[src/rtl/sd_input_skid.sv]
// Receiving end of an srdy/drdy channel: a two-entry skid buffer whose outputs
// (c_drdy, ip_srdy, ip_data, usage) all come straight from flops.
module sd_input_skid #(
  parameter int width = 8
) (
  input  logic             clk,
  input  logic             reset_n,
  input  logic             c_srdy,
  output logic             c_drdy,
  input  logic [width-1:0] c_data,
  output logic             ip_srdy,
  input  logic             ip_drdy,
  output logic [width-1:0] ip_data,
  output logic [1:0]       usage
);

  typedef enum logic [1:0] {
    EMPTY = 2'd0,
    ONE   = 2'd1,
    FULL  = 2'd2
  } state_t;

  state_t state, nxt_state;

  logic             c_xfer, i_xfer;
  logic             load_hold, hold_from_skid, load_skid;
  logic [width-1:0] hold_q, skid_q;

  assign c_xfer = c_srdy & c_drdy;
  assign i_xfer = ip_srdy & ip_drdy;

  // NOTE: every signal written here gets a default first, so no path through
  // the case statement can leave one unassigned and infer a latch.
  always_comb begin
    nxt_state      = state;
    load_hold      = 1'b0;
    hold_from_skid = 1'b0;
    load_skid      = 1'b0;
    case (state)
      ONE: begin
        if (c_xfer && !i_xfer) begin
          nxt_state = FULL;
          load_skid = 1'b1;
        end else if (!c_xfer && i_xfer) begin
          nxt_state = EMPTY;
        end else if (c_xfer && i_xfer) begin
          load_hold = 1'b1;
        end
      end
      FULL: begin
        // c_drdy is low here, so only a drain can happen.
        if (i_xfer) begin
          nxt_state      = ONE;
          load_hold      = 1'b1;
          hold_from_skid = 1'b1;
        end
      end
      default: begin
        // EMPTY, and the unused encoding 3 which recovers as if EMPTY.
        if (c_xfer) begin
          nxt_state = ONE;
          load_hold = 1'b1;
        end else begin
          nxt_state = EMPTY;
        end
      end
    endcase
  end

  // NOTE: sequential state uses non-blocking assignments so every flop samples
  // the pre-edge values regardless of the order of statements.
  always_ff @(posedge clk or negedge reset_n) begin
    if (!reset_n) begin
      state   <= EMPTY;
      c_drdy  <= 1'b1;
      ip_srdy <= 1'b0;
    end else begin
      state   <= nxt_state;
      c_drdy  <= (nxt_state != FULL);
      ip_srdy <= (nxt_state != EMPTY);
    end
  end

  // NOTE: the data registers are deliberately not reset; their contents are
  // qualified by ip_srdy/state, and leaving them unreset keeps reset fan-out low.
  always_ff @(posedge clk) begin
    if (load_hold) hold_q <= hold_from_skid ? skid_q : c_data;
    if (load_skid) skid_q <= c_data;
  end

  assign ip_data = hold_q;
  assign usage   = state;

endmodule
[config.mk]
export PLATFORM = asap7
export DESIGN_NAME = sd_input_skid
export DESIGN_NICKNAME = d
export VERILOG_FILES = /design/src/rtl/sd_input_skid.sv
export SDC_FILE = /design/constraint.sdc
export NUM_CORES = 1
export LEC_CHECK = 0
export ABC_CLOCK_PERIOD_IN_PS = 433
export BUFFER_PORTS_ARGS = -buffer_cell BUFx3_ASAP7_75t_R
export CELL_PAD_IN_SITES_DETAIL_PLACEMENT = 0
export CELL_PAD_IN_SITES_GLOBAL_PLACEMENT = 1
export CORE_ASPECT_RATIO = 1.1
export CORE_MARGIN = 1.2
export CORE_UTILIZATION = 47
export CORNER = BC
export DETAILED_ROUTE_END_ITERATION = 7
export MAX_ROUTING_LAYER = M5
export PLACE_DENSITY = 0.89
export SETUP_SLACK_MARGIN = 15.0
export SYNTH_ARGS = -nofsm -noshare
export SYNTH_HDL_FRONTEND = slang
export SYNTH_SLANG_ARGS = --single-unit
[constraint.sdc]
# times in ps, capacitances in fF
create_clock -name clk -period 433 [get_ports clk]
set_input_delay 21.65 -clock clk [delete_from_list [all_inputs] [get_ports clk]]
set_output_delay 21.65 -clock clk [all_outputs]
set_load 1 [all_outputs]
==> flow_summary_export.csv, run 1 <==
group,metric,value,unit
floorplanning,row_count,22,
clock_tree,ctsHtreeMaxLevel,1,
finish,drive_above_1_share,0.4161,
setup_path,crit_type,"register to register",
clock_tree,cts.sinks,20,
logic_synthesis,synthCells,112,
timing,max_freq,4833,MHz
finish,fin_area,18.87,um^2
setup_path,crit_cells,4,
job,drv_cap,0,
global_routing,grt_pass1_wl,448,um
place,dpl-instance-area,18.31,um^2
floorplanning,core,32.72,um^2
global_routing,grt_pass1_vias,1034,
clock_tree,clock_latency,34,ps
routing,vias,1048,
power_and_ir_drop,power_leakage,9.669,nW
clock_tree,clk_pin_slew,26,ps
power_and_ir_drop,p_per_area,21440,mW/mm^2
global_routing,track_usage,0.06814,
timing,period_share,0.4778,
setup_path,cp-start-kind,"register",
setup_path,cp.arrival,234,ps
setup_path,r2r_cells,4,
place,place_congestion,0.4877,
global_routing,grt.overflow.total,0,
global_routing,grt_max_degree,13,
floorplanning,die_h,8.529,um
logic_synthesis,synth_flop_cell,"DFFHQNx1",
clock_tree,ctsHoldBuffers,3,
setup_path,path_delay_family,"compound AO/OA/AOI/OAI gates",
clock_tree,cts_resized,0,
logic_synthesis,ys_ff_latch,20,
logic_synthesis,syn_area,16.05,um^2
finish,n_antenna_cell,0,
setup_path,critPathMaxStageDelay,56,ps
place,numPlacedInstances,174,
setup_path,worst-path-buf-inv,1,
setup_path,cp.required,460,ps
finish,finalCoreUtilization,0.5766,
logic_synthesis,synth_warnings,1,
timing,drv_slew,0,
finish,fin_cells,181,
routing,detail_route.wirelength,273,um
floorplanning,num_io_pins,24,
clock_tree,clock_path_buffers,2,
timing,relSlewSlack,0.7292,
routing,route.detailed.wl_per_inst,1.508,um
setup_path,crit_path_top_delay_cell,"AO22x1",
clock_tree,cts_buffers,3,
timing,setup_violations,0,
clock_tree,cts_tree,"built",
clock_tree,root_buffer,"BUFx2",
worst_hold_path,whs_path_depth,3,
place,dp_hpwl,219.6,um
timing,whs,6.269,ps
routing,drcViolationCount,0,
routing,final_antenna_net_count,0,
timing,fin_crit,206.9,ps
routing,drtIter0Drc,18,
floorplanning,die_area,67.99,um^2
finish,nNetsFinal,150,
logic_synthesis,yosysSeqAreaShare,0.3851,
clock_tree,post-cts-setup-buffers,0,
logic_synthesis,synth-async-reset-ratio,0.2000,
timing,worst_slew_pin_slew,86.64,ps
timing,skew,2.529,ps
power_and_ir_drop,power,404.6,uW
logic_synthesis,synth.avg_cell_area,0.1433,um^2
timing,fin_tns_setup,0,ps
place,dp_slack,223.8,ps
outcome,status,"complete, no violations",
setup_path,endpoint_kind,"register",
worst_hold_path,hold_path_class,"input pin to register",
floorplanning,die_w,7.972,um
timing,setup_slack,226.1,ps
routing,via_per_inst,5.790,
routing,drtPass1Iterations,2,
timing,hold_viol,0,
place,portBuffers,23,
setup_path,path_max_fanout,12,
logic_synthesis,ys_types,29,
finish,synthToLayoutAreaGrowth,17.53,%
timing,rsz0062_at_grt,"false",
setup_path,cp_cell_sequence,"INVx1 > AO22x1 > NAND3x2 > OA21x2",
floorplanning,start_util,0.4906,
power_and_ir_drop,vdd_ir_drop_max,10.09,mV
worst min-delay path: stages:
cell and delay [ps]:
BUFx3 10, AND3x1 10, AO21x1 12
synthesized netlist by cell type, types with 2 or more instances:
library cell	instances	share of area
INVx1	19	0.052
DFFHQNx1	16	0.29
AO21x1	15	0.082
AND3x1	8	0.044
AND5x1	8	0.058
AO31x2	8	0.12
OA21x2	7	0.045
DFFASRHQNx1	4	0.094
AND2x2	3	0.016
BUFx3	3	0.016
AO211x2	2	0.029
BUFx12f	2	0.033
layer usage:
layer,vias to the layer above,global-route usage,wire length [um],share of wire
M1,436,-,-,-
M2,554,0.1145,108,0.40
M3,44,0.1029,125,0.46
M4,14,0.01706,21,0.077
M5,0,0.02119,16,0.059
M6,0,-,0,0
M7,-,-,0,0
sequential cells by signal, summed over array words and instances (netlist names):
register  count
ip_data       8
c_drdy        1
ip_srdy       1
skid_q        8
usage         2
path summary, 6_finish.rpt:
kind	from	endpoint	slack, ps
worst max-delay path	usage[1]	ip_data[5]	226
worst min-delay path	c_data[1]	skid_q[1]	6
worst max register to register	usage[1]	ip_data[5]	226
worst min register to register	skid_q[7]	skid_q[7]	37
max in group asynchronous	reset_n	c_drdy	403
min in group asynchronous	reset_n	ip_srdy	10
cell usage in the layout, fill, tap and decap left out, types with 2 or more instances in the layout:
cell type,synthesis,layout
DFFASRHQNx1,4,4
TIEHIx1,1,4
AO211x2,2,2
OA21x2,7,7
BUFx2,0,6
AO21x1,15,15
AO31x2,8,8
INVx1,19,19
DFFHQNx1,16,16
BUFx3,3,23
AND5x1,8,8
AND2x2,3,3
AND3x1,8,8
final cells by class:
type,instances,area (um^2)
multi-input combinational,61,7.611
sequential,20,6.182
inverter,22,1.050
fill,174,13.85
tie,4,0.1750
timing repair buffer,26,2.231
clock buffer,4,0.3353
tap,44,1.283
where the power goes:
part           switching, mW  internal, mW  total, mW  leakage (nW)
clock                 0.0218        0.0150     0.0368         0.217
combinational          0.108         0.105      0.212          6.56
sequential            0.0223         0.133      0.156          2.89
cell families (layout without fill, tap and decap cells):
group / Yosys count / count (layout) / share of synthesized area
simple gates: 24 / 24 / 0.1635
buf+inv: 30 / 52 / 0.1381
flops: 20 / 20 / 0.3851
compound gates: 37 / 37 / 0.3106
other cells: 1 / 4 / 0.002725
Power figures use the tool's default switching activity.
==> run 2: changes to the inputs <==
--- a/config.mk
+++ b/config.mk
@@ -5,17 +5,17 @@
 export SDC_FILE = /design/constraint.sdc
 export NUM_CORES = 1
 export LEC_CHECK = 0
-export ABC_CLOCK_PERIOD_IN_PS = 433
+export ABC_CLOCK_PERIOD_IN_PS = 200
 export BUFFER_PORTS_ARGS = -buffer_cell BUFx3_ASAP7_75t_R
 export CELL_PAD_IN_SITES_DETAIL_PLACEMENT = 0
 export CELL_PAD_IN_SITES_GLOBAL_PLACEMENT = 1
 export CORE_ASPECT_RATIO = 1.1
 export CORE_MARGIN = 1.2
-export CORE_UTILIZATION = 47
+export CORE_UTILIZATION = 44
 export CORNER = BC
 export DETAILED_ROUTE_END_ITERATION = 7
 export MAX_ROUTING_LAYER = M5
-export PLACE_DENSITY = 0.89
+export PLACE_DENSITY = 0.85
 export SETUP_SLACK_MARGIN = 15.0
 export SYNTH_ARGS = -nofsm -noshare
 export SYNTH_HDL_FRONTEND = slang
==> constraint.sdc (replaced) <==
# times in ps, capacitances in fF
create_clock -name clk -period 200 [get_ports clk]
set_input_delay 10 -clock clk [delete_from_list [all_inputs] [get_ports clk]]
set_output_delay 10 -clock clk [all_outputs]
set_load 1 [all_outputs]
==> run 2 against run 1 <==
Worst hold slack lost 1.9 ps. Fmax grew 18%. Combinational power grew 130%. Setup slack lost 200 ps. Sequential power grew 110%. Utilization grew 1.6 points. Register-to-register slack lost 200 ps. Clock power grew 120%. Final area grew 5.7%. Global-route usage is essentially flat. Total power grew 120%. Largest cell class unchanged.
==> flow_summary_export.csv, run 2 (same netlist as run 1, synthesis figures left out) <==
group,metric,value,unit
clock_tree,ctsHtreeMaxLevel,1,
global_routing,grtUsagem3,0.1086,
power_and_ir_drop,p_sw,336.4,uW
timing,fin_tns_setup,0,ps
timing,hold_viol,0,
floorplanning,die_h,8.735,um
timing,period_share,0.8769,
power_and_ir_drop,clkPwrFrac,0.089,
timing,setup_violations,0,
floorplanning,die_area,71.27,um^2
finish,layout_common_cells,"BUFx3, INVx1, BUFx2, DFFHQNx1, AO21x1",
clock_tree,clock_latency,35,ps
finish,fillerInstances,185,
routing,vias,1134,
routing,drcViolationCount,0,
clock_tree,cts.sinks,20,
timing,relSlewSlack,0.8564,
setup_path,cp-start-kind,"register",
clock_tree,clock_path_buffers,2,
setup_path,cp_cell_sequence,"INVx1 > BUFx3 > AO211x2 > NAND3x2 > OA21x2",
routing,wl_m3,144,um
power_and_ir_drop,p_per_area,45310,mW/mm^2
power_and_ir_drop,power_leakage,10.42,nW
power_and_ir_drop,p_seq_frac,0.363,
global_routing,gr-usage-m2,0.1030,
worst_hold_path,hold_path_class,"input pin to register",
finish,finalCoreUtilization,0.5922,
routing,route.detailed.wl_per_inst,1.472,um
outcome,status,"complete, no violations",
floorplanning,start_util,0.4766,
power_and_ir_drop,vdd_ir_drop_max,20.04,mV
finish,seqCellArea,6.182,um^2
global_routing,grt_pass1_wl,493,um
place,numPlacedInstances,177,
setup_path,endpoint_kind,"register",
finish,nNetsFinal,164,
floorplanning,num_io_pins,24,
routing,detail_route.wirelength,287,um
power_and_ir_drop,comb_power_share,0.548,
routing,via_per_inst,5.815,
setup_path,critPathMaxStageDelay,52,ps
floorplanning,die_w,8.159,um
power_and_ir_drop,p_int,567.3,uW
finish,synthToLayoutAreaGrowth,24.25,%
floorplanning,core,33.68,um^2
finish,fin_cells,195,
finish,drive_above_1_share,0.4702,
global_routing,grt.overflow.total,0,
finish,final_common_cell,"BUFx3",
global_routing,grt_max_degree,12,
routing,wl_m2,106,um
clock_tree,cts_buffers,3,
place,dp_hpwl,236.6,um
clock_tree,root_buffer,"BUFx2",
global_routing,gr-usage-m4,0.01937,
worst_hold_path,whs_path_depth,3,
setup_path,crit_path_top_delay_cell,"DFFASRHQNx1",
routing,drtIter0Drc,37,
clock_tree,clk_pin_slew,27,ps
global_routing,grt_busiest_layer,"M3",
clock_tree,cts_tree,"built",
job,drv_cap,0,
finish,n_antenna_cell,0,
clock_tree,cts_resized,0,
setup_path,path_max_fanout,11,
setup_path,cp.arrival,203,ps
setup_path,cp.required,227,ps
timing,max_freq,5702,MHz
timing,drv_slew,0,
timing,rsz0062_at_grt,"false",
routing,m4WireLength,23,um
setup_path,crit_type,"register to register",
finish,multi_input_area,7.611,um^2
place,portBuffers,23,
timing,fin_crit,175.4,ps
global_routing,track_usage,0.06808,
timing,skew,3.214,ps
place,place_congestion,0.4820,
timing,worst_slew_pin_slew,45.96,ps
floorplanning,row_count,22,
setup_path,r2r_cells,5,
routing,drtPass1Iterations,2,
global_routing,grt_pass1_vias,1118,
power_and_ir_drop,swShare,0.3722,
routing,final_antenna_net_count,0,
## run 2: cell count changes in the layout (fill, tap and decap cells not counted)
| cell | previous run | this run |
|---|---|---|
| BUFx3 | 23 | 27 |
| BUFx2 | 6 | 16 |
## run 2: power by group through the flow
| stage | Clock [mW] | Combinational, mW | Sequential [mW] |
|---|---|---|---|
| finish | 0.0804 | 0.495 | 0.328 |
| global route | 0.0858 | 0.521 | 0.333 |
| CTS | 0.0818 | 0.492 | 0.330 |
| detailed placement | 0 | 0.485 | 0.337 |
| global placement | 0 | 0.476 | 0.336 |
| floorplan | 0 | 0.436 | 0.331 |
## run 2: what timing repair did
| action | CTS | global route |
|---|---|---|
| endpoints found under the setup margin | 0 | 1 |
| setup buffers | 0 | 1 |
| hold buffers | 13 | 0 |
| hold endpoints to repair | 13 | 0 |
## run 2: path summary, 6_finish.rpt
check,startpoint,to,slack (ps)
max,usage[1],ip_data[5],25
min,c_srdy,c_drdy,4
max reg2reg,usage[1],ip_data[5],25
min reg2reg,skid_q[7],skid_q[7],37
max in group asynchronous,reset_n,c_drdy,171
min in group asynchronous,reset_n,usage[1],9
## run 2: routing by layer
layer | part of all wire | vias up
M3 | 0.50 | 57
M7 | 0 | -
M6 | 0 | 0
M4 | 0.080 | 16
M5 | 0.045 | 0
M1 | - | 464
M2 | 0.37 | 597
## run 2: worst max-delay path: cells and delay by family, from the launching register on
| family | cells | cell delay (ps) |
|---|---|---|
| AO/OA/AOI/OAI | 2 | 57 |
| flip-flops | 1 | 52 |
| buffers and inverters | 2 | 32 |
| AND/OR/NAND/NOR | 1 | 25 |
## run 2: final cells by class
type,count,share of cell area
well taps,44,0.06433
inverters,22,0.05263
clock buffers,4,0.01681
repair buffers,40,0.1659
multi-input cells,61,0.3816
tie cells,4,0.008772
flip-flops and latches,20,0.3099
## run 2: stage by stage
stage	hold slack (ps)	power (mW)	cell area, um^2	setup WS [ps]
floorplan	-15.79	0.7673	16.18	36.07
global placement	3.768	0.8117	18.57	25.60
detailed placement	4.827	0.8220	18.57	21.08
CTS	4.183	0.9037	19.86	23.09
global route	3.082	0.9398	19.95	18.63
finish	4.347	0.9037	19.95	24.63
==> run 3: changes to the inputs <==
--- a/config.mk
+++ b/config.mk
@@ -6,7 +6,7 @@
 export NUM_CORES = 1
 export LEC_CHECK = 0
 export ABC_CLOCK_PERIOD_IN_PS = 200
-export BUFFER_PORTS_ARGS = -buffer_cell BUFx3_ASAP7_75t_R
+export BUFFER_PORTS_ARGS = -buffer_cell BUFx2_ASAP7_75t_R
 export CELL_PAD_IN_SITES_DETAIL_PLACEMENT = 0
 export CELL_PAD_IN_SITES_GLOBAL_PLACEMENT = 1
 export CORE_ASPECT_RATIO = 1.1
==> run 3 against run 2 <==
Via count increased by 0.88%. Sequential power about the same. Die area unchanged. Cell count decreased by 0.51%. Critical path type unchanged. Largest power group unchanged.
==> flow_summary_export.csv, run 3 (same netlist as run 1, synthesis figures left out) <==
group,metric,value,unit
setup_path,endpoint_kind,"register",
routing,wl_m3,142,um
clock_tree,clk_pin_slew,27,ps
setup_path,r2r-end,"ip_data[2]",
timing,worst_slew_pin_slew,46.10,ps
setup_path,crit_path_top_delay_cell,"DFFASRHQNx1",
setup_path,path_delay_family,"flip-flops",
finish,layout_common_cells,"BUFx2, INVx1, DFFHQNx1",
finish,final_common_cell,"BUFx2",
setup_path,rrSetupSlack,27,ps
routing,final_antenna_net_count,0,
worst_hold_path,hp-start,"c_srdy",
setup_path,cp_cell_sequence,"INVx4 > AO211x2 > NAND3x2 > OA21x2",
setup_path,critPathMaxStageDelay,61,ps
timing,max_freq,5770,MHz
setup_path,r2r_cells,4,
routing,route.detailed.wl_per_inst,1.485,um
setup_path,cp-start-kind,"register",
global_routing,grt_pass1_vias,1079,
setup_path,timing.rr.start,"ip_srdy",
floorplanning,start_util,0.4766,
setup_path,crit_type,"register to register",
routing,detail_route.wirelength,288,um
finish,drive_above_1_share,0.4667,
job,drv_cap,0,
timing,skew,3.350,ps
floorplanning,row_count,22,
clock_tree,cts_buffers,3,
timing,period_share,0.8666,
floorplanning,core,33.68,um^2
outcome,status,"complete, no violations",
clock_tree,cts_tree,"built",
floorplanning,num_io_pins,24,
setup_path,crit_cells,4,
place,place_congestion,0.4876,
routing,via_per_inst,5.897,
finish,fillerInstances,178,
worst_hold_path,holdPathEnd,"c_drdy",
place,numPlacedInstances,177,
global_routing,track_usage,0.06768,
clock_tree,clock_latency,35,ps
global_routing,grt_max_degree,12,
routing,drtIter0Drc,38,
place,dp_hpwl,227.8,um
floorplanning,die_w,8.159,um
timing,fin_crit,173.3,ps
finish,n_antenna_cell,0,
routing,wl_m2,111,um
place,portBuffers,23,
finish,nNetsFinal,163,
timing,rsz0062_at_grt,"false",
power_and_ir_drop,vdd_ir_drop_max,19.17,mV
worst_hold_path,whs_path_depth,3,
setup_path,cp.arrival,200,ps
power_and_ir_drop,p_per_area,44990,mW/mm^2
timing,setup_violations,0,
timing,drv_slew,0,
routing,m4WireLength,22,um
floorplanning,die_h,8.735,um
clock_tree,cts.sinks,20,
setup_path,worst-path-buf-inv,1,
floorplanning,die_area,71.27,um^2
setup_path,cp.required,227,ps
global_routing,grt_pass1_wl,491,um
timing,hold_viol,0,
timing,whs,5.186,ps
timing,relSlewSlack,0.8559,
clock_tree,root_buffer,"BUFx2",
global_routing,grt.overflow.total,0,
finish,synthToLayoutAreaGrowth,21.43,%
routing,vias,1144,
finish,fin_cells,194,
clock_tree,clock_path_buffers,2,
power_and_ir_drop,power_leakage,9.789,nW
timing,fin_tns_setup,0,ps
routing,drtPass1Iterations,2,
setup_path,path_max_fanout,11,
worst_hold_path,hold_path_class,"input pin to register",
clock_tree,ctsHtreeMaxLevel,1,
routing,drcViolationCount,0,
-- run 3: tightest hold or removal path, cell delays in order --
cell and delay (ps):
BUFx2 12, AND4x1 23, OAI22x1 9
-- run 3: final cells by class --
| cell class | instances | area [um^2] | share of cell area |
|---|---|---|---|
| tap | 44 | 1.283 | 0.06582 |
| multi-input combinational | 61 | 7.611 | 0.3904 |
| inverter | 22 | 1.050 | 0.05385 |
| timing repair buffer | 39 | 2.901 | 0.1488 |
| tie | 4 | 0.1750 | 0.008975 |
| clock buffer | 4 | 0.2916 | 0.01496 |
| sequential | 20 | 6.182 | 0.3171 |
-- run 3: worst max path at each step --
stage	to	slack, ps	startpoint
global placement	ip_data[1]	26	usage[1]
detailed placement	ip_data[4]	21	usage[1]
CTS	ip_data[2]	22	usage[1]
global route	ip_data[1]	22	ip_srdy
finish	ip_data[2]	27	ip_srdy
floorplan	ip_data[0]	36	ip_srdy
-- run 3: layer usage --
metal / global-route usage / vias up / share of wire
M6: - / 0 / 0
M5: 0.01973 / 0 / 0.038
M2: 0.1086 / 600 / 0.39
M1: - / 462 / -
M3: 0.1073 / 66 / 0.49
M7: - / - / 0
M4: 0.01709 / 16 / 0.076
-- run 3: power by group --
| group | switching, mW | leakage [nW] | internal, mW |
|---|---|---|---|
| clock network | 0.0473 | 0.174 | 0.0268 |
| logic | 0.248 | 6.72 | 0.227 |
| registers | 0.0388 | 2.89 | 0.289 |
-- run 3: what timing repair did --
| item | in CTS | in global routing |
|---|---|---|
| setup buffers | 0 | 1 |
| setup endpoints to repair | 0 | 4 |
| gates resized for setup | 0 | 0 |
| hold buffers | 12 | 0 |
| endpoints found under the hold margin | 12 | 0 |
-- run 3: stage by stage --
step | power [mW] | setup WS (ps) | util | instance area [um^2]
floorplan | 0.7673 | 36.07 | - | 16.18
global placement | 0.7909 | 25.94 | 0.5416 | 18.24
detailed placement | 0.8013 | 20.66 | 0.5416 | 18.24
CTS | 0.8774 | 21.60 | 0.5762 | 19.41
global route | 0.9133 | 21.76 | 0.5788 | 19.49
finish | 0.8770 | 26.68 | 0.5788 | 19.49
